The PDK used here is ASAP7 with modified .lib files: the timing, capacitance and power values were changed, while the .lef, .gds and wire RC files are unchanged. All results below are for the modified .lib, and differ from what the original PDK gives.

## config.mk

```make
export PLATFORM = asap7
export DESIGN_NAME = ex_wb_stage_flat
export DESIGN_NICKNAME = d
export VERILOG_FILES = /design/src/rtl/ex_wb_stage_if.sv /design/src/rtl/ex_wb_stage.sv /design/src/flat_wrapper.sv
export SDC_FILE = /design/constraint.sdc
export NUM_CORES = 1
export LEC_CHECK = 0
export ABC_AREA = 0
export ABC_CLOCK_PERIOD_IN_PS = 585
export BUFFER_PORTS_ARGS = -buffer_cell BUFx2_ASAP7_75t_R
export CAP_MARGIN = 0
export CORE_MARGIN = 1
export CORE_UTILIZATION = 55
export CORNER = WC
export DETAILED_ROUTE_END_ITERATION = 12
export PLACE_DENSITY = 0.76
export SYNTH_ARGS = -nofsm -noshare
export SYNTH_HDL_FRONTEND = slang
export SYNTH_SLANG_ARGS = --single-unit
export WC_NLDM_LIB_FILES = /design/modified/asap7sc7p5t_AO_RVT_SS_nldm_211120.lib /design/modified/asap7sc7p5t_INVBUF_RVT_SS_nldm_220122.lib /design/modified/asap7sc7p5t_OA_RVT_SS_nldm_211120.lib /design/modified/asap7sc7p5t_SIMPLE_RVT_SS_nldm_211120.lib /design/modified/asap7sc7p5t_SEQ_RVT_SS_nldm_220123.lib
```

## constraint.sdc

```tcl
# times in ps, capacitances in fF
create_clock -name i_clk -period 585 [get_ports i_clk]
set_clock_uncertainty 5 [all_clocks]
set_input_delay 29.25 -clock i_clk [delete_from_list [all_inputs] [get_ports i_clk]]
set_output_delay 29.25 -clock i_clk [all_outputs]
set_load 2 [all_outputs]
```

## src/rtl/ex_wb_stage_if.sv

```systemverilog
// ex_wb_stage_if: bus between the ALU side, the EX/WB stage and writeback.
//   slave  : the stage itself (takes ALU entries, presents head + arch state)
//   master : the surrounding pipeline / testbench
// Signals: i_valid/o_ready upstream handshake, i_result/i_zero/i_cf/i_rd/
// i_we/i_flags_we entry payload, i_flush redirect, o_valid/i_ready downstream
// handshake, o_result/o_rd/o_we head entry, o_flag_z/o_flag_c architectural
// flags, o_count retired-entry counter.
`ifndef WORD
`define WORD 32
`endif

interface ex_wb_stage_if #(
  parameter int WIDTH = `WORD,
  parameter int RD_W  = 5,
  parameter int CNT_W = 16
);
  logic             i_valid;
  logic             o_ready;
  logic [WIDTH-1:0] i_result;
  logic             i_zero;
  logic             i_cf;
  logic [RD_W-1:0]  i_rd;
  logic             i_we;
  logic             i_flags_we;
  logic             i_flush;
  logic             o_valid;
  logic             i_ready;
  logic [WIDTH-1:0] o_result;
  logic [RD_W-1:0]  o_rd;
  logic             o_we;
  logic             o_flag_z;
  logic             o_flag_c;
  logic [CNT_W-1:0] o_count;

  modport slave (
    input  i_valid, i_result, i_zero, i_cf, i_rd, i_we, i_flags_we,
    input  i_flush, i_ready,
    output o_ready, o_valid, o_result, o_rd, o_we, o_flag_z, o_flag_c, o_count
  );

  modport master (
    output i_valid, i_result, i_zero, i_cf, i_rd, i_we, i_flags_we,
    output i_flush, i_ready,
    input  o_ready, o_valid, o_result, o_rd, o_we, o_flag_z, o_flag_c, o_count
  );
endinterface

```

## src/rtl/ex_wb_stage.sv

```systemverilog
// ex_wb_stage: registered stage after the ALU. A 2-entry skid buffer (main
// register M drives the outputs, skid register S catches the one entry that
// can arrive after writeback stalls) keeps o_ready a pure flop output.
// Commits architectural Z/C flags and a retired-entry count when the head
// entry leaves toward writeback.
// Ports: i_clk, i_rst (sync, active high), bus (ex_wb_stage_if.slave).
`ifndef WORD
`define WORD 32
`endif

module ex_wb_stage #(
  parameter int WIDTH = `WORD,
  parameter int RD_W  = 5,
  parameter int CNT_W = 16
) (
  input logic          i_clk,
  input logic          i_rst,
  ex_wb_stage_if.slave bus
);

  typedef struct packed {
    logic [WIDTH-1:0] result;
    logic             zero;
    logic             cf;
    logic [RD_W-1:0]  rd;
    logic             we;
    logic             flags_we;
  } entry_t;

  entry_t           m_q, s_q, m_d, s_d, in_e;
  logic             m_vld, s_vld, m_vld_d, s_vld_d;
  logic             rdy_q;
  logic             flag_z_q, flag_c_q;
  logic [CNT_W-1:0] cnt_q;
  logic             accept, pop;

  assign in_e = '{result:   bus.i_result,
                  zero:     bus.i_zero,
                  cf:       bus.i_cf,
                  rd:       bus.i_rd,
                  we:       bus.i_we,
                  flags_we: bus.i_flags_we};

  assign accept = bus.i_valid & rdy_q;
  assign pop    = m_vld & bus.i_ready;

  // Buffer movement. While S is valid rdy_q is low, so a pop that drains S
  // never coincides with an accept.
  always_comb begin
    m_d     = m_q;
    s_d     = s_q;
    m_vld_d = m_vld;
    s_vld_d = s_vld;
    if (bus.i_flush) begin
      m_vld_d = 1'b0;
      s_vld_d = 1'b0;
    end else if (pop) begin
      if (s_vld) begin
        m_d     = s_q;
        s_vld_d = 1'b0;
      end else if (accept) begin
        m_d = in_e;
      end else begin
        m_vld_d = 1'b0;
      end
    end else if (accept) begin
      if (!m_vld) begin
        m_d     = in_e;
        m_vld_d = 1'b1;
      end else begin
        s_d     = in_e;
        s_vld_d = 1'b1;
      end
    end
  end

  always_ff @(posedge i_clk) begin
    if (i_rst) begin
      m_q      <= '0;
      s_q      <= '0;
      m_vld    <= 1'b0;
      s_vld    <= 1'b0;
      rdy_q    <= 1'b1;
      flag_z_q <= 1'b0;
      flag_c_q <= 1'b0;
      cnt_q    <= '0;
    end else begin
      m_q   <= m_d;
      s_q   <= s_d;
      m_vld <= m_vld_d;
      s_vld <= s_vld_d;
      // Ready is derived from next-state S occupancy so it never depends
      // combinationally on i_ready.
      rdy_q <= ~s_vld_d;
      // Commit happens even in a flush cycle: the head did leave.
      if (pop) begin
        if (m_q.flags_we) begin
          flag_z_q <= m_q.zero;
          flag_c_q <= m_q.cf;
        end
        cnt_q <= cnt_q + 1'b1;
      end
    end
  end

  assign bus.o_valid  = m_vld;
  assign bus.o_ready  = rdy_q;
  assign bus.o_result = m_q.result;
  assign bus.o_rd     = m_q.rd;
  assign bus.o_we     = m_vld & m_q.we;
  assign bus.o_flag_z = flag_z_q;
  assign bus.o_flag_c = flag_c_q;
  assign bus.o_count  = cnt_q;

endmodule

```

## src/flat_wrapper.sv

```systemverilog
// flat-port wrapper written by rule: the top's interface ports become plain ports
module ex_wb_stage_flat 
#(
  parameter int WIDTH = `WORD,
  parameter int RD_W  = 5,
  parameter int CNT_W = 16
)
  (i_clk, i_rst, bus_i_valid, bus_i_result, bus_i_zero, bus_i_cf, bus_i_rd, bus_i_we, bus_i_flags_we, bus_i_flush, bus_i_ready, bus_o_ready, bus_o_valid, bus_o_result, bus_o_rd, bus_o_we, bus_o_flag_z, bus_o_flag_c, bus_o_count);
  ex_wb_stage_if #(.WIDTH(WIDTH), .RD_W(RD_W), .CNT_W(CNT_W)) bus_i ();
  input logic i_clk;
  input logic i_rst;
  input wire logic [$bits(bus_i.i_valid)-1:0] bus_i_valid;
  input wire logic [$bits(bus_i.i_result)-1:0] bus_i_result;
  input wire logic [$bits(bus_i.i_zero)-1:0] bus_i_zero;
  input wire logic [$bits(bus_i.i_cf)-1:0] bus_i_cf;
  input wire logic [$bits(bus_i.i_rd)-1:0] bus_i_rd;
  input wire logic [$bits(bus_i.i_we)-1:0] bus_i_we;
  input wire logic [$bits(bus_i.i_flags_we)-1:0] bus_i_flags_we;
  input wire logic [$bits(bus_i.i_flush)-1:0] bus_i_flush;
  input wire logic [$bits(bus_i.i_ready)-1:0] bus_i_ready;
  output wire logic [$bits(bus_i.o_ready)-1:0] bus_o_ready;
  output wire logic [$bits(bus_i.o_valid)-1:0] bus_o_valid;
  output wire logic [$bits(bus_i.o_result)-1:0] bus_o_result;
  output wire logic [$bits(bus_i.o_rd)-1:0] bus_o_rd;
  output wire logic [$bits(bus_i.o_we)-1:0] bus_o_we;
  output wire logic [$bits(bus_i.o_flag_z)-1:0] bus_o_flag_z;
  output wire logic [$bits(bus_i.o_flag_c)-1:0] bus_o_flag_c;
  output wire logic [$bits(bus_i.o_count)-1:0] bus_o_count;
  assign bus_i.i_valid = bus_i_valid;
  assign bus_i.i_result = bus_i_result;
  assign bus_i.i_zero = bus_i_zero;
  assign bus_i.i_cf = bus_i_cf;
  assign bus_i.i_rd = bus_i_rd;
  assign bus_i.i_we = bus_i_we;
  assign bus_i.i_flags_we = bus_i_flags_we;
  assign bus_i.i_flush = bus_i_flush;
  assign bus_i.i_ready = bus_i_ready;
  assign bus_o_ready = bus_i.o_ready;
  assign bus_o_valid = bus_i.o_valid;
  assign bus_o_result = bus_i.o_result;
  assign bus_o_rd = bus_i.o_rd;
  assign bus_o_we = bus_i.o_we;
  assign bus_o_flag_z = bus_i.o_flag_z;
  assign bus_o_flag_c = bus_i.o_flag_c;
  assign bus_o_count = bus_i.o_count;
  ex_wb_stage #(.WIDTH(WIDTH), .RD_W(RD_W), .CNT_W(CNT_W)) u_core (.i_clk(i_clk), .i_rst(i_rst), .bus(bus_i));
endmodule
```

## asap7_excerpts/config.mk

```make
# Some lines of asap7/config.mk
# A value set with ?= is a default, which the design's own settings replace.
export DONT_USE_CELLS          = *x1p*_ASAP7* *xp*_ASAP7*
export DONT_USE_CELLS          += SDF* ICG*
export IO_PLACER_H             ?= M4
export IO_PLACER_V             ?= M5
export MIN_ROUTING_LAYER       ?= M2
export MIN_CLK_ROUTING_LAYER   ?= M4
export MAX_ROUTING_LAYER       ?= M7
```

## asap7_excerpts/tech.lef

```lef
# Some lines of asap7/lef/asap7_tech_1x_201209.lef
LAYER M1
  TYPE ROUTING ;
  DIRECTION VERTICAL ;
  PITCH 0.036 ;
  WIDTH 0.018 ;
END M1
LAYER M2
  TYPE ROUTING ;
  DIRECTION HORIZONTAL ;
  WIDTH 0.018 ;
  PITCH 0.045 0.036 ;
END M2
LAYER M3
  TYPE ROUTING ;
  DIRECTION VERTICAL ;
  PITCH 0.036 ;
  WIDTH 0.018 ;
END M3
LAYER M4
  TYPE ROUTING ;
  DIRECTION HORIZONTAL ;
  PITCH 0.048 ;
  WIDTH 0.024 ;
END M4
LAYER M5
  TYPE ROUTING ;
  DIRECTION VERTICAL ;
  PITCH 0.048 ;
  WIDTH 0.024 ;
END M5
LAYER M6
  TYPE ROUTING ;
  DIRECTION HORIZONTAL ;
  PITCH 0.064 ;
  WIDTH 0.032 ;
END M6
LAYER M7
  TYPE ROUTING ;
  DIRECTION VERTICAL ;
  PITCH 0.064 ;
  WIDTH 0.032 ;
  TYPE ROUTING ;
  DIRECTION VERTICAL ;
END M7
# Some lines of asap7/lef/asap7sc7p5t_28_R_1x_220121a.lef
SITE asap7sc7p5t
  CLASS CORE ;
  SIZE 0.054 BY 0.270 ;
END asap7sc7p5t
```

## asap7_excerpts/setRC.tcl

```tcl
# Some lines of asap7/setRC.tcl
# Resistance in kohm and capacitance in fF, per um of wire. Final timing uses extracted values instead.
set_layer_rc -layer M2 -resistance 4.62311E-02 -capacitance 1.84542E-01
set_layer_rc -layer M3 -resistance 3.63251E-02 -capacitance 1.53955E-01
set_layer_rc -layer M4 -resistance 2.03083E-02 -capacitance 1.89434E-01
set_layer_rc -layer M5 -resistance 1.93005E-02 -capacitance 1.71593E-01
set_layer_rc -layer M6 -resistance 1.18619E-02 -capacitance 1.76146E-01
set_layer_rc -layer M7 -resistance 1.25311E-02 -capacitance 1.47030E-01
set_wire_rc -signal -resistance 3.23151E-02 -capacitance 1.73323E-01
set_wire_rc -clock -resistance 5.13971E-02 -capacitance 1.44549E-01
```

## asap7_excerpts/modified/cells.lib

```liberty
/* Modified .lib (not the original ASAP7 values) */
/* An excerpt, not the whole library; the values are the modified ones that the flow read. It holds,
   for a selection of cell families, the type with the most instances after synthesis (run 1). Some
   cells of the worst setup path after synthesis (run 1) are included. Some of that path's arcs have
   their delay table, with only the index points near the path's slews and loads. Further tables are
   examples, with their first few index points only. All files have the units and conditions of the
   first. Other cells, attributes and tables are omitted. */
/* /design/modified/asap7sc7p5t_AO_RVT_SS_nldm_211120.lib (modified) */
library (asap7sc7p5t_AO_RVT_SS_nldm_211120) {
  delay_model : table_lookup;
  capacitive_load_unit (1,ff);
  leakage_power_unit : "1pW";
  time_unit : "1ps";
  voltage_unit : "1V";
  input_threshold_pct_fall : 50;
  input_threshold_pct_rise : 50;
  nom_voltage : 0.63;
  output_threshold_pct_fall : 50;
  output_threshold_pct_rise : 50;
  slew_lower_threshold_pct_fall : 10;
  slew_lower_threshold_pct_rise : 10;
  slew_upper_threshold_pct_fall : 90;
  slew_upper_threshold_pct_rise : 90;
  lu_table_template (delay_template_7x7_x1) {
    variable_1 : input_net_transition;
    variable_2 : total_output_net_capacitance;
  }
  cell (AO21x1_ASAP7_75t_R) {
    area : 0.08748;
    leakage_power () {
      value : 1180.72;
    }
    pin (Y) {
      direction : output;
      function : "(A1 * A2) + (B)";
      max_capacitance : 46.08;
      timing () {
        related_pin : "A1";
        timing_sense : positive_unate;
        timing_type : combinational;
        cell_rise (delay_template_7x7_x1) {
          index_1 ("5, 10");
          index_2 ("0.72, 1.44");
          values ( \
            "20.8508, 25.2878", \
            "21.9178, 26.3574" \
          );
        }
      }
    }
    pin (A1) {
      direction : input;
      capacitance : 0.40646;
    }
    pin (A2) {
      direction : input;
      capacitance : 0.417319;
    }
    pin (B) {
      direction : input;
      capacitance : 0.418021;
    }
  }
}
/* /design/modified/asap7sc7p5t_INVBUF_RVT_SS_nldm_220122.lib (modified) */
library (asap7sc7p5t_INVBUF_RVT_SS_nldm_211120) {
  lu_table_template (delay_template_7x7_x1) {
    variable_1 : input_net_transition;
    variable_2 : total_output_net_capacitance;
  }
  cell (BUFx2_ASAP7_75t_R) {
    area : 0.0729;
    leakage_power () {
      value : 810.937;
    }
    pin (Y) {
      direction : output;
      function : "A";
      max_capacitance : 92.16;
    }
    pin (A) {
      direction : input;
      capacitance : 0.440655;
    }
  }
  cell (BUFx6f_ASAP7_75t_R) {
    area : 0.1458;
    pin (Y) {
      direction : output;
      function : "A";
      max_capacitance : 184.32;
      timing () {
        related_pin : "A";
        timing_sense : positive_unate;
        timing_type : combinational;
        cell_fall (delay_template_7x7_x1) {
          index_1 ("20, 40");
          index_2 ("2.88, 5.76, 11.52");
          values ( \
            "25.0631, 28.0075, 32.9191", \
            "31.0493, 34.0137, 38.8996" \
          );
        }
      }
    }
    pin (A) {
      direction : input;
      capacitance : 0.973739;
    }
  }
  cell (INVx1_ASAP7_75t_R) {
    area : 0.04374;
    leakage_power () {
      value : 339.436;
    }
    pin (Y) {
      direction : output;
      function : "!A";
      max_capacitance : 46.08;
      timing () {
        related_pin : "A";
        timing_sense : negative_unate;
        timing_type : combinational;
        cell_rise (delay_template_7x7_x1) {
          index_1 ("5, 10, 20");
          index_2 ("0.72, 1.44, 2.88");
          values ( \
            "9.53859, 14.0384, 22.9236", \
            "11.2373, 15.7681, 24.6635", \
            "14.6016, 19.2276, 28.143" \
          );
        }
      }
    }
    pin (A) {
      direction : input;
      capacitance : 0.538252;
    }
  }
}
/* /design/modified/asap7sc7p5t_OA_RVT_SS_nldm_211120.lib (modified) */
library (asap7sc7p5t_OA_RVT_SS_nldm_211120) {
  lu_table_template (delay_template_7x7_x1) {
    variable_1 : input_net_transition;
    variable_2 : total_output_net_capacitance;
  }
  power_lut_template (power_template_7x7_x1) {
    variable_1 : input_transition_time;
    variable_2 : total_output_net_capacitance;
  }
  cell (OA211x2_ASAP7_75t_R) {
    area : 0.11664;
    leakage_power () {
      value : 1593.75;
    }
    pin (Y) {
      direction : output;
      function : "(A1 * B * C) + (A2 * B * C)";
      max_capacitance : 92.16;
      internal_power () {
        related_pin : "C";
        when : "(!A1 * A2 * B)";
        rise_power (power_template_7x7_x1) {
          index_1 ("5, 10");
          index_2 ("1.44, 2.88");
          values ( \
            "0.100943, 0.103588", \
            "0.100468, 0.103121" \
          );
        }
      }
    }
    pin (A1) {
      direction : input;
      capacitance : 0.362014;
    }
    pin (A2) {
      direction : input;
      capacitance : 0.385122;
    }
    pin (B) {
      direction : input;
      capacitance : 0.291954;
    }
    pin (C) {
      direction : input;
      capacitance : 0.300125;
    }
  }
  cell (OAI21x1_ASAP7_75t_R) {
    area : 0.11664;
    pin (Y) {
      direction : output;
      function : "(!A1 * !A2) + (!B)";
      max_capacitance : 46.08;
      timing () {
        related_pin : "A2";
        timing_sense : negative_unate;
        timing_type : combinational;
        cell_rise (delay_template_7x7_x1) {
          index_1 ("10, 20, 40");
          index_2 ("0.72, 1.44, 2.88");
          values ( \
            "16.0458, 20.5757, 29.593", \
            "18.5347, 23.0869, 32.0649", \
            "22.5557, 27.7037, 37.115" \
          );
        }
      }
    }
    pin (A1) {
      direction : input;
      capacitance : 0.822592;
    }
    pin (A2) {
      direction : input;
      capacitance : 0.699494;
    }
    pin (B) {
      direction : input;
      capacitance : 0.934048;
    }
  }
}
/* /design/modified/asap7sc7p5t_SIMPLE_RVT_SS_nldm_211120.lib (modified) */
library (asap7sc7p5t_SIMPLE_RVT_SS_nldm_211120) {
  lu_table_template (delay_template_7x7_x1) {
    variable_1 : input_net_transition;
    variable_2 : total_output_net_capacitance;
  }
  power_lut_template (power_template_7x7_x1) {
    variable_1 : input_transition_time;
    variable_2 : total_output_net_capacitance;
  }
  cell (AND2x2_ASAP7_75t_R) {
    area : 0.08748;
    leakage_power () {
      value : 1377.66;
    }
    pin (Y) {
      direction : output;
      function : "(A * B)";
      max_capacitance : 92.16;
    }
    pin (A) {
      direction : input;
      capacitance : 0.487771;
    }
    pin (B) {
      direction : input;
      capacitance : 0.534523;
    }
  }
  cell (AND3x2_ASAP7_75t_R) {
    area : 0.10206;
    pin (Y) {
      direction : output;
      function : "(A * B * C)";
      max_capacitance : 92.16;
      timing () {
        related_pin : "C";
        timing_sense : positive_unate;
        timing_type : combinational;
        cell_rise (delay_template_7x7_x1) {
          index_1 ("10, 20, 40");
          index_2 ("1.44, 2.88");
          values ( \
            "36.2922, 41.9241", \
            "38.0531, 43.702", \
            "41.3538, 46.8755" \
          );
        }
      }
    }
    pin (A) {
      direction : input;
      capacitance : 0.597394;
    }
    pin (B) {
      direction : input;
      capacitance : 0.555335;
    }
    pin (C) {
      direction : input;
      capacitance : 0.591022;
    }
  }
  cell (NAND2x1_ASAP7_75t_R) {
    area : 0.08748;
    leakage_power () {
      value : 673.134;
    }
    pin (Y) {
      direction : output;
      function : "(!A) + (!B)";
      max_capacitance : 46.08;
      timing () {
        related_pin : "A";
        timing_sense : negative_unate;
        timing_type : combinational;
        cell_rise (delay_template_7x7_x1) {
          index_1 ("5, 10");
          index_2 ("0.72, 1.44");
          values ( \
            "9.35964, 12.3275", \
            "10.3877, 13.381" \
          );
        }
      }
      internal_power () {
        related_pin : "B";
        rise_power (power_template_7x7_x1) {
          index_1 ("5, 10, 20");
          index_2 ("0.72, 1.44");
          values ( \
            "0.154834, 0.159677", \
            "0.148475, 0.154539", \
            "0.143537, 0.146808" \
          );
        }
      }
    }
    pin (A) {
      direction : input;
      capacitance : 0.971144;
    }
    pin (B) {
      direction : input;
      capacitance : 0.970666;
    }
  }
  cell (NOR2x1_ASAP7_75t_R) {
    area : 0.08748;
    leakage_power () {
      value : 608.639;
    }
    pin (Y) {
      direction : output;
      function : "(!A * !B)";
      max_capacitance : 46.08;
      timing () {
        related_pin : "A";
        timing_sense : negative_unate;
        timing_type : combinational;
        cell_rise (delay_template_7x7_x1) {
          index_1 ("5, 10, 20");
          index_2 ("0.72, 1.44");
          values ( \
            "9.76129, 13.0164", \
            "10.9038, 14.183", \
            "12.8815, 16.1853" \
          );
        }
      }
    }
    pin (A) {
      direction : input;
      capacitance : 0.742762;
    }
    pin (B) {
      direction : input;
      capacitance : 0.754967;
    }
  }
  cell (OR2x2_ASAP7_75t_R) {
    area : 0.08748;
    leakage_power () {
      value : 1462.39;
    }
    pin (Y) {
      direction : output;
      function : "(A) + (B)";
      max_capacitance : 92.16;
    }
    pin (A) {
      direction : input;
      capacitance : 0.41627;
    }
    pin (B) {
      direction : input;
      capacitance : 0.428402;
    }
  }
  cell (OR5x1_ASAP7_75t_R) {
    area : 0.11664;
    pin (Y) {
      direction : output;
      function : "(A) + (B) + (C) + (D) + (E)";
      max_capacitance : 46.08;
      timing () {
        related_pin : "C";
        timing_sense : positive_unate;
        timing_type : combinational;
        cell_fall (delay_template_7x7_x1) {
          index_1 ("10, 20");
          index_2 ("1.44, 2.88, 5.76, 11.52");
          values ( \
            "52.7512, 60.5947, 73.2242, 94.878", \
            "54.0361, 61.8561, 74.5409, 96.1723" \
          );
        }
      }
    }
    pin (A) {
      direction : input;
      capacitance : 0.425091;
    }
    pin (B) {
      direction : input;
      capacitance : 0.38257;
    }
    pin (C) {
      direction : input;
      capacitance : 0.381211;
    }
    pin (D) {
      direction : input;
      capacitance : 0.382337;
    }
    pin (E) {
      direction : input;
      capacitance : 0.41507;
    }
  }
  cell (XNOR2x2_ASAP7_75t_R) {
    area : 0.16038;
    leakage_power () {
      value : 1869.58;
    }
    pin (Y) {
      direction : output;
      function : "(A * B) + (!A * !B)";
      max_capacitance : 92.16;
      timing () {
        related_pin : "A";
        timing_sense : positive_unate;
        timing_type : combinational;
        when : "B";
        cell_rise (delay_template_7x7_x1) {
          index_1 ("5, 10, 20");
          index_2 ("1.44, 2.88, 5.76");
          values ( \
            "21.5914, 25.576, 32.4609", \
            "22.4874, 26.4735, 33.359", \
            "24.2535, 28.2323, 35.1199" \
          );
        }
      }
    }
    pin (A) {
      direction : input;
      capacitance : 0.884147;
    }
    pin (B) {
      direction : input;
      capacitance : 0.841615;
    }
  }
}
/* /design/modified/asap7sc7p5t_SEQ_RVT_SS_nldm_220123.lib (modified) */
library (asap7sc7p5t_SEQ_RVT_SS_nldm_220123) {
  lu_table_template (delay_template_7x7) {
    variable_1 : input_net_transition;
    variable_2 : total_output_net_capacitance;
  }
  power_lut_template (passive_power_template_7x1) {
    variable_1 : input_transition_time;
  }
  cell (DFFHQNx1_ASAP7_75t_R) {
    area : 0.2916;
    leakage_power () {
      value : 2014.87;
    }
    pin (QN) {
      direction : output;
      function : "IQN";
      max_capacitance : 46.08;
      timing () {
        related_pin : "CLK";
        timing_sense : non_unate;
        timing_type : rising_edge;
        cell_fall (delay_template_7x7) {
          index_1 ("5, 10");
          index_2 ("0.72, 1.44, 2.88");
          values ( \
            "64.1173, 71.8439, 84.0063", \
            "65.8033, 73.5259, 85.7005" \
          );
        }
      }
    }
    pin (CLK) {
      direction : input;
      capacitance : 0.393041;
      internal_power () {
        when : "(!D * !QN)";
        fall_power (passive_power_template_7x1) {
          index_1 ("5, 10");
          values ( \
            "0.347503, 0.345883" \
          );
        }
      }
    }
    pin (D) {
      direction : input;
      capacitance : 0.461759;
    }
    ff (IQN,IQNN) {
      clocked_on : "CLK";
      next_state : "!D";
    }
  }
}
```

Results with the modified .lib:
### Cells and area after synthesis (run 1), for the excerpt's cell types

Instances and area
* NAND2x1: number 130, area of all instances 11.372 um^2
* DFFHQNx1: number 103, area of all instances 30.035 um^2
* BUFx2: number 101, area of all instances 7.363 um^2
* OA211x2: number 84, area of all instances 9.798 um^2
* INVx1: number 60, area of all instances 2.624 um^2
* BUFx6f: number 33, area of all instances 4.811 um^2
* AND2x2: number 7, area of all instances 0.612 um^2
* XNOR2x2: number 5, area of all instances 0.802 um^2
* OR2x2: number 5, area of all instances 0.437 um^2
* OAI21x1: number 4, area of all instances 0.467 um^2
* NOR2x1: number 3, area of all instances 0.262 um^2
* OR5x1: number 2, area of all instances 0.233 um^2
* AND3x2: number 2, area of all instances 0.204 um^2
* AO21x1: number 2, area of all instances 0.175 um^2
* types not in the excerpt (14): number 96, area of all instances 10.614 um^2
* total: number 637, area of all instances 79.811 um^2

### Slew, load and delay along the worst setup path after synthesis (run 1)

No wires, ideal clock.

* path kind: register to register
* clock arrival at the launching flip-flop: 0.0 ps

Arcs
* DFFHQNx1: arc CLK -> QN, transitions rise -> fall, input transition 0.0 ps, fanout 3, load 1.90 fF, arc delay 74.0 ps
* OR2x2: arc B -> Y, transitions fall -> fall, input transition 41.7 ps, fanout 1, load 0.42 fF, arc delay 29.2 ps
* OR5x1: arc E -> Y, transitions fall -> fall, input transition 9.1 ps, fanout 1, load 0.97 fF, arc delay 51.8 ps
* BUFx6f: arc A -> Y, transitions fall -> fall, input transition 20.3 ps, fanout 10, load 4.92 fF, arc delay 27.2 ps
* OR5x1: arc C -> Y, transitions fall -> fall, input transition 13.6 ps, fanout 4, load 3.07 fF, arc delay 61.9 ps
* OAI21x1: arc A2 -> Y, transitions fall -> rise, input transition 35.5 ps, fanout 1, load 0.59 fF, arc delay 20.7 ps
* AND3x2: arc C -> Y, transitions rise -> rise, input transition 27.5 ps, fanout 1, load 0.46 fF, arc delay 35.5 ps

* data arrival time: 300.5 ps
* data required time: 553.6 ps
* setup slack: 253.2 ps

Results with the modified .lib:
==> out/qor.txt, run 1 <==
outcome -> complete, no violations
Hold Crit Class -> input port to register
Slew headroom -> 0.3802
fin crit share -> 0.7361
core area -> 142.4 sq um
post-CTS sizing -> 0
synthesized area -> 79.81 sq um
layout cell share with drive strength beyond 1 -> 0.5054
placed standard-cell area -> 75.26 sq um
Async SR Flop Fraction -> 0
CTS max path bufs -> 2
CTS Sinks -> 103
Syn Area/Cell -> 0.1253 sq um
# H-tree levels -> 3
Starting Density -> 0.5604
DRT Wirelength -> 1186 microns
DIE HEIGHT -> 14.05 microns
HPWL Detailed -> 806.4 microns
mean routed wirelength per cell -> 1.609 microns
number of routed nets with antenna violations -> 0
Max Slew Vio Count -> 0
unrepaired setup endpoints after global routing -> false
gp weighted congestion -> 0.5135
crit path kind -> register to register
num rows -> 44
# Max-Cap Violations -> 0
Worst R2R Path Depth -> 4
Max VDD drop -> 0.0009991 V
commonest non-fill, non-tap cells in the layout -> BUFx2 (155), NAND2x1 (130), DFFHQNx1 (103), OA211x2 (84), INVx1 (59)
GR Overflow Total -> 0
Worst Path Arrival -> 486 ps
WL M3 -> 559 microns
drc violations -> 0
Distinct cells, synth -> 28
Ys Warns -> 1
Hold Buf Count CTS -> 49
Die W -> 14.05 microns
setup TNS -> 0 ps
worst reg2reg endpoint -> u_core.bus.o_rd[0]$_SDFFE_PP0P_
Synth Flop Type -> DFFHQNx1
Worst Hold Endpoint -> u_core.s_q[21]$_SDFFE_PP0P_
top-level I/O count -> 104
Pre-antenna DRT Iters -> 4
Critical Path Fanout Max -> 30
min-delay src -> bus_i_result[12]
first-pass GRT wire length -> 1983 microns
largest net degree at the start of global routing -> 60
Leak -> 628.1 nW
kind of end point of the critical path -> register
DR top layer -> M5
post-synthesis sequential area ratio -> 0.3763
Critical R2R Launch -> u_core.bus.o_valid$_SDFFE_PP0P_
Seq cells post-synth -> 103
flop2flop setup slack -> 154 ps
Worst Path Required -> 641 ps
Final setup viols -> 0
nets -> 691
clk slew on worst S/H paths -> 33 ps
ANT cells -> 0
CTS root buf -> BUFx4
final instance area -> 80.32 sq um
Pwr Density -> 2932 nW/um^2
WL M4 -> 103 microns
area added between synthesis and finish -> 0.6393%
DR vias -> 4,724
Setup Fix Bufs, Post-CTS -> 0
minimum clock period after layout -> 430.6 ps
number of global-route vias before repair -> 4,596
Port Buffers -> 103
Synth Instances -> 637
DIE AREA -> 197.3 sq um
Worst Setup Start Kind -> register
DRT iter0 DRCs -> 115
most common cell after layout, fill and taps aside -> BUFx2
Final Util -> 0.5640
Synthesized Nets -> 683
number of vias per cell -> 6.410
final hold viol count -> 0
CTS tree -> built
number of buffers created by CTS -> 9
fmax -> 2.322 GHz
Clock Latency Late Sink -> 79 ps
Tot GR Track Use -> 0.07667
M2 WL -> 464 microns
Hold Path Cell Cnt -> 3
worst slew pin tran -> 198.3 ps
==> synth_stat cells (2+ instances only) <==
cell	number	area share
AND2x2	7	0.0077
DFFHQNx1	103	0.38
OA211x2	84	0.12
BUFx12f	5	0.016
AND3x2	2	0.0026
NAND2x1	130	0.14
OR5x1	2	0.0029
OR5x2	2	0.0033
BUFx4f	2	0.0029
XNOR2x1	3	0.0066
AND3x1	7	0.0077
BUFx2	101	0.092
BUFx3	21	0.023
AO21x1	2	0.0022
OR3x1	3	0.0033
OAI21x1	4	0.0058
XNOR2x2	5	0.010
OR2x2	5	0.0055
INVx1	60	0.033
BUFx6f	33	0.060
NOR2x1	3	0.0033
OR4x1	4	0.0051
OR4x2	3	0.0044
OA21x2	42	0.054
==> critical path: stages, from the launching register on <==
cell	delay, ps
DFFHQNx1	126
OR2x2	37
AO221x2	98
BUFx3	82
OA211x2	56
==> where the power goes <==
part           internal (mW)  leakage, nW  total (mW)  switching (mW)
Sequential             0.132          173       0.137         0.00444
Clock                 0.0211         10.0      0.0656          0.0445
Combinational         0.0165          445      0.0334          0.0164
Total                  0.170          628       0.236          0.0653
==> final cells by class <==
type / count / area (sq um)
fillers: 695 / 62.10
repair buffers: 159 / 11.98
flip-flops and latches: 103 / 30.03
multi-input cells: 310 / 31.41
inverters: 62 / 2.843
well taps: 88 / 2.566
clock buffers: 15 / 1.487
==> sequential cells by signal, summed over array words and instances (netlist names) <==
signal / count
u_core.bus.o_result: 32
u_core.bus.o_rd: 5
u_core.bus.o_count: 16
u_core.bus.o_flag_c: 1
u_core.s_q: 41
u_core.m_q: 4
u_core.bus.o_flag_z: 1
u_core.bus.o_valid: 1
u_core.s_vld: 1
u_core.bus.o_ready: 1
==> cell families after synthesis <==
group,count (synthesis),share of synthesized area
buffers and inverters,224,0.2304
AND/OR/NAND/NOR,168,0.1882
AO/OA/AOI/OAI,134,0.1885
flip-flops,103,0.3763
XOR/XNOR,8,0.01662
==> worst max-delay path by stage <==
stage | start | endpoint | slack [ps] | cells past startpoint
floorplan | u_core.bus.o_count[3]$_SDFFE_PP0P_ | u_core.bus.o_count[15]$_SDFFE_PP0P_ | 253 | 6
global placement | u_core.bus.o_valid$_SDFFE_PP0P_ | u_core.bus.o_result[19]$_SDFFE_PP0P_ | 164 | 4
detailed placement | u_core.bus.o_valid$_SDFFE_PP0P_ | u_core.bus.o_result[14]$_SDFFE_PP0P_ | 157 | 4
CTS | u_core.bus.o_valid$_SDFFE_PP0P_ | u_core.bus.o_rd[0]$_SDFFE_PP0P_ | 155 | 4
global route | u_core.bus.o_valid$_SDFFE_PP0P_ | u_core.bus.o_rd[0]$_SDFFE_PP0P_ | 139 | 4
finish | u_core.bus.o_valid$_SDFFE_PP0P_ | u_core.bus.o_rd[0]$_SDFFE_PP0P_ | 154 | 4
==> layer usage <==
metal	track usage	up-vias
M6	0	0
M3	0.1469	217
M5	0.03464	0
M7	0	-
M2	0.1652	2483
M1	-	1958
M4	0.02934	66
==> stage by stage <==
| step | power, mW | setup WS [ps] | hold WS [ps] | instances |
|---|---|---|---|---|
| floorplan | 0.1736 | 253.2 | 16.56 | 637 |
| global placement | 0.1716 | 163.8 | 44.38 | 673 |
| detailed placement | 0.1720 | 157.4 | 46.45 | 673 |
| CTS | 0.2380 | 154.9 | 7.847 | 737 |
| global route | 0.2453 | 139.3 | 3.928 | 737 |
| finish | 0.2355 | 154.4 | 12.63 | 737 |
(Power assumes the default switching activity.)
==> run 2, diff against run 1 <==
--- a/config.mk
+++ b/config.mk
@@ -6,11 +6,11 @@
 export NUM_CORES = 1
 export LEC_CHECK = 0
 export ABC_AREA = 0
-export ABC_CLOCK_PERIOD_IN_PS = 585
+export ABC_CLOCK_PERIOD_IN_PS = 372
 export BUFFER_PORTS_ARGS = -buffer_cell BUFx2_ASAP7_75t_R
 export CAP_MARGIN = 0
 export CORE_MARGIN = 1
-export CORE_UTILIZATION = 55
+export CORE_UTILIZATION = 52
 export CORNER = WC
 export DETAILED_ROUTE_END_ITERATION = 12
 export PLACE_DENSITY = 0.76
==> constraint.sdc (replaced) <==
# times in ps, capacitances in fF
create_clock -name i_clk -period 372 [get_ports i_clk]
set_clock_uncertainty 5 [all_clocks]
set_input_delay 18.6 -clock i_clk [delete_from_list [all_inputs] [get_ports i_clk]]
set_output_delay 18.6 -clock i_clk [all_outputs]
set_load 2 [all_outputs]
Results with the modified .lib:
==> run 2 against run 1 <==
- power up 61%
- routed wire length grew 5.6%
- combinational power grew 72%
- largest power group unchanged
==> out/qor.txt, run 2 (synthesized netlist as in run 1, its figures left out) <==
CTS tree -> built
Die W -> 14.39 microns
fmax -> 2.817 GHz
Tot Pwr -> 0.3793 mW
Tot GR Track Use -> 0.07379
Top reg by flops -> u_core.s_q
core area -> 149.6 sq um
DIE HEIGHT -> 14.39 microns
Port Buffers -> 103
setup TNS -> 0 ps
Pwr Density -> 4523 nW/um^2
Max VDD drop -> 0.001668 V
unrepaired setup endpoints after global routing -> false
crit path cell chain -> BUFx3 > INVx8 > AND3x2 > BUFx6f > OA21x2 > OA211x2
# H-tree levels -> 3
Slew headroom -> 0.5646
kind of end point of the critical path -> register
num rows -> 45
top-level I/O count -> 104
number of buffers created by CTS -> 9
number of vias per cell -> 6.215
layout cell share with drive strength beyond 1 -> 0.5388
crit path kind -> register to register
Worst Path Required -> 429 ps
worst slew pin tran -> 139.3 ps
Pre-antenna DRT Iters -> 3
Leak -> 648.9 nW
largest net degree at the start of global routing -> 49
first-pass GRT wire length -> 2050 microns
DR vias -> 4,885
Setup Fix Bufs, Post-CTS -> 0
CP max-delay cell -> DFFHQNx1
nets -> 737
Max Slew Vio Count -> 0
gp weighted congestion -> 0.5623
placed standard-cell area -> 75.55 sq um
delay-heaviest family, CP -> buffers and inverters
slowest cell delay on critical path -> 84 ps
number of routed nets with antenna violations -> 0
CTS max path bufs -> 2
final hold viol count -> 0
worst slack at placement -> 26.77 ps
minimum clock period after layout -> 355.0 ps
max reg flops -> 41
Starting Density -> 0.5335
commonest non-fill, non-tap cells in the layout -> BUFx2 (196), NAND2x1 (130), DFFHQNx1 (103), OA211x2 (84), INVx1 (59)
# Max-Cap Violations -> 0
area added between synthesis and finish -> 5.078%
DIE AREA -> 207.0 sq um
ANT cells -> 0
Critical Path Fanout Max -> 46
DRT Wirelength -> 1252 microns
Clock Latency Late Sink -> 83 ps
CTS root buf -> BUFx4
HPWL Detailed -> 798 microns
Hold Crit Class -> input port to register
GR Overflow Total -> 0
Worst Setup Start Kind -> register
mean routed wirelength per cell -> 1.593 microns
drc violations -> 0
most common cell after layout, fill and taps aside -> BUFx2
DRT iter0 DRCs -> 58
fin crit share -> 0.9544
final instance area -> 83.86 sq um
worst path buffer plus inverter count -> 3
Worst Path Arrival -> 412 ps
Final WS setup -> 16.97 ps
outcome -> complete, no violations
CTS Sinks -> 103
clk slew on worst S/H paths -> 35 ps
Final setup viols -> 0
number of global-route vias before repair -> 4,678
[run 2: worst paths after layout]
check | startpoint | end | slack (ps) | cells after the start
worst max-delay path | u_core.bus.o_valid$_SDFFE_PP0P_ | u_core.bus.o_result[17]$_SDFFE_PP0P_ | 17 | 6
worst min-delay path | i_rst | u_core.bus.o_count[5]$_SDFFE_PP0P_ | 8 | 5
worst max register to register | u_core.bus.o_valid$_SDFFE_PP0P_ | u_core.bus.o_result[17]$_SDFFE_PP0P_ | 17 | 6
worst min register to register | u_core.bus.o_count[13]$_SDFFE_PP0P_ | u_core.bus.o_count[13]$_SDFFE_PP0P_ | 82 | 2
[run 2: metal layers]
layer / routed length (microns) / track usage
M2: 512 / 0.1678
M3: 586 / 0.1372
M4: 87 / 0.02444
M5: 65 / 0.03336
M6: 0 / 0
M7: 0 / 0
[run 2: timing repair]
action / in CTS / in global routing
hold endpoints to repair: 47 / 5
hold buffers: 88 / 5
endpoints found under the setup margin: 0 / 0
resized for setup: 0 / 0
[run 2: cell type report]
cell class / count / area (sq um)
Sequential cell: 103 / 30.03
Inverter: 62 / 2.843
Multi-Input combinational cell: 310 / 31.41
Clock buffer: 11 / 1.152
Clock inverter: 5 / 0.3791
Fill cell: 732 / 65.73
Tap cell: 90 / 2.624
Timing Repair Buffer: 205 / 15.43
[run 2: power breakdown]
| part | internal (mW) | leakage [nW] | switching [mW] |
|---|---|---|---|
| clock network | 0.0307 | 10.7 | 0.0772 |
| registers | 0.207 | 173 | 0.00671 |
| logic | 0.0290 | 465 | 0.0279 |
| total | 0.267 | 649 | 0.112 |
[run 2: worst min-delay path: stages]
cell and delay [ps]:
BUFx2 16, BUFx2 23, BUFx2 26, NOR2x1 10, BUFx2 22
[run 2: metrics by stage]
step	std cells	hold slack (ps)	utilization
floorplan	637	5.911	-
global placement	677	33.29	0.5051
detailed placement	677	34.94	0.5051
CTS	781	0.1384	0.5582
global route	786	3.672	0.5606
finish	786	7.851	0.5606
==> run 3, diff against run 2 <==
--- a/config.mk
+++ b/config.mk
@@ -10,10 +10,11 @@
 export BUFFER_PORTS_ARGS = -buffer_cell BUFx2_ASAP7_75t_R
 export CAP_MARGIN = 0
 export CORE_MARGIN = 1
-export CORE_UTILIZATION = 52
+export CORE_UTILIZATION = 53
 export CORNER = WC
+export CTS_BUF_LIST = BUFx4_ASAP7_75t_R BUFx8_ASAP7_75t_R
 export DETAILED_ROUTE_END_ITERATION = 12
-export PLACE_DENSITY = 0.76
+export PLACE_DENSITY = 0.77
 export SYNTH_ARGS = -nofsm -noshare
 export SYNTH_HDL_FRONTEND = slang
 export SYNTH_SLANG_ARGS = --single-unit
Results with the modified .lib:
==> run 3 against run 2 <==
- first-iteration DRC count increased by 33%
- cell count grew 0.25%
- combinational power hardly changed
- clock-buffer cell count shrank 1
- clock power is essentially flat
- via count up 2.4%
- power about the same
- critical path depth fell by 1
- die area down 1.6%
- sequential power hardly changed
- worst setup slack better by 3.5 ps
- largest cell class unchanged
==> out/qor.txt, run 3 (synthesized netlist as in run 1, its figures left out) <==
Starting Density -> 0.5382
minimum clock period after layout -> 351.5 ps
num rows -> 45
Gate power share -> 0.151
DRT iter0 DRCs -> 77
Hold Buf Count CTS -> 92
M2 WL -> 517 microns
worst slew pin tran -> 120.7 ps
CTS root buf -> BUFx4
Critical R2R Launch -> u_core.bus.o_valid$_SDFFE_PP0P_
commonest non-fill, non-tap cells in the layout -> BUFx2 (196), NAND2x1 (130), DFFHQNx1 (103), OA211x2 (84), INVx1 (59)
worst reg2reg endpoint -> u_core.s_q[27]$_SDFFE_PP0P_
Max VDD drop -> 0.001478 V
core area -> 148.3 sq um
Worst Path Required -> 428 ps
DRT Wirelength -> 1263 microns
crit path launch -> u_core.bus.o_valid$_SDFFE_PP0P_
GR Overflow Total -> 0
# H-tree levels -> 3
largest net degree at the start of global routing -> 99
crit path kind -> register to register
ANT cells -> 0
Clock Latency Late Sink -> 81 ps
Port Buffers -> 103
Hold Crit Class -> input port to register
Critical Path End -> u_core.s_q[27]$_SDFFE_PP0P_
Switch Pwr -> 0.1119 mW
placed standard-cell area -> 75.79 sq um
CTS max path bufs -> 2
Pwr Density -> 4510 nW/um^2
number of vias per cell -> 6.349
number of buffers created by CTS -> 9
most common cell after layout, fill and taps aside -> BUFx2
gp weighted congestion -> 0.5354
part of the power in registers -> 0.565
Int Pwr -> 0.2667 mW
Critical Path Fanout Max -> 46
area added between synthesis and finish -> 5.353%
CTS Sinks -> 103
Worst R2R Path Depth -> 5
Setup Fix Bufs, Post-CTS -> 0
number of routed nets with antenna violations -> 0
fmax -> 2.845 GHz
fill count -> 702
Worst Setup Start Kind -> register
Tot GR Track Use -> 0.07669
Leak -> 652.7 nW
Layout Cells excl Fill -> 788
Pre-antenna DRT Iters -> 2
placed cells -> 679
final instance area -> 84.08 sq um
final hold viol count -> 0
DR vias -> 5,003
area of the multi-input gates -> 31.41 sq um
kind of end point of the critical path -> register
Worst Path Arrival -> 408 ps
Clock Power Share -> 0.284
flop2flop setup slack -> 20 ps
top-level I/O count -> 104
DIE HEIGHT -> 14.27 microns
max reg flops -> 41
fin crit share -> 0.9450
DR top layer -> M5
Final setup viols -> 0
number of global-route vias before repair -> 4,819
Slew headroom -> 0.6228
WL M3 -> 598 microns
WL M4 -> 85 microns
clk slew on worst S/H paths -> 37 ps
Reg area -> 30.03 sq um
switching portion of total power -> 0.2950
CTS tree -> built
Die W -> 14.27 microns
# Max-Cap Violations -> 0
Top reg by flops -> u_core.s_q
post-CTS sizing -> 0
layout cell share with drive strength beyond 1 -> 0.5401
min-delay src -> bus_i_flush
nets -> 739
HPWL Detailed -> 785.7 microns
mean routed wirelength per cell -> 1.603 microns
DIE AREA -> 203.7 sq um
outcome -> complete, no violations
setup TNS -> 0 ps
unrepaired setup endpoints after global routing -> false
first-pass GRT wire length -> 2102 microns
drc violations -> 0
Max Slew Vio Count -> 0
[run 3: final cells by class]
cell class                 instances  share of cell area
clock buffer                      10             0.01301
clock inverter                     6            0.005029
inverter                          62             0.03381
multi-input combinational        310              0.3735
sequential                       103              0.3572
tap                               90             0.03121
timing repair buffer             207              0.1862
[run 3: how the worst min path moves through the flow]
stage	to	slack, ps	cells after the start
4_1_cts	u_core.s_q[0]$_SDFFE_PP0P_	0.5	3
6_report	u_core.bus.o_valid$_SDFFE_PP0P_	6	5
3_5_place_dp	u_core.bus.o_valid$_SDFFE_PP0P_	34	2
3_3_place_gp	u_core.bus.o_valid$_SDFFE_PP0P_	33	2
5_1_grt	u_core.bus.o_valid$_SDFFE_PP0P_	2	5
2_1_floorplan	u_core.bus.o_count[5]$_SDFFE_PP0P_	6	1
[run 3: critical path: stages, from the launching register on]
cell	delay (ps)
DFFHQNx1	116
BUFx3	44
OR4x1	44
BUFx6f	42
NAND2x1	19
OA211x2	39
[run 3: per-stage QoR]
| stage | total power [mW] | hold slack, ps | utilization | setup WS, ps |
|---|---|---|---|---|
| floorplan | 0.2725 | 5.911 | - | 40.16 |
| global placement | 0.2694 | 33.12 | 0.5111 | 31.30 |
| detailed placement | 0.2701 | 34.10 | 0.5111 | 24.69 |
| CTS | 0.3813 | 0.4848 | 0.5666 | 22.49 |
| global route | 0.3934 | 2.003 | 0.5671 | 12.32 |
| finish | 0.3792 | 6.037 | 0.5671 | 20.46 |
[run 3: power groups by stage]
stage                     Combinational (mW)  Clock, mW  Sequential (mW)
after global placement                0.0474          0            0.222
after CTS                             0.0569      0.110            0.214
after global routing                  0.0610      0.118            0.215
after floorplan                       0.0514          0            0.221
final                                 0.0571      0.108            0.214
after detailed placement              0.0480          0            0.222
[run 3: metal layers]
layer	track usage	up-vias
M4	0.02065	63
M7	0	-
M2	0.1741	2657
M6	0	0
M3	0.1450	225
M1	-	2058
M5	0.03607	0
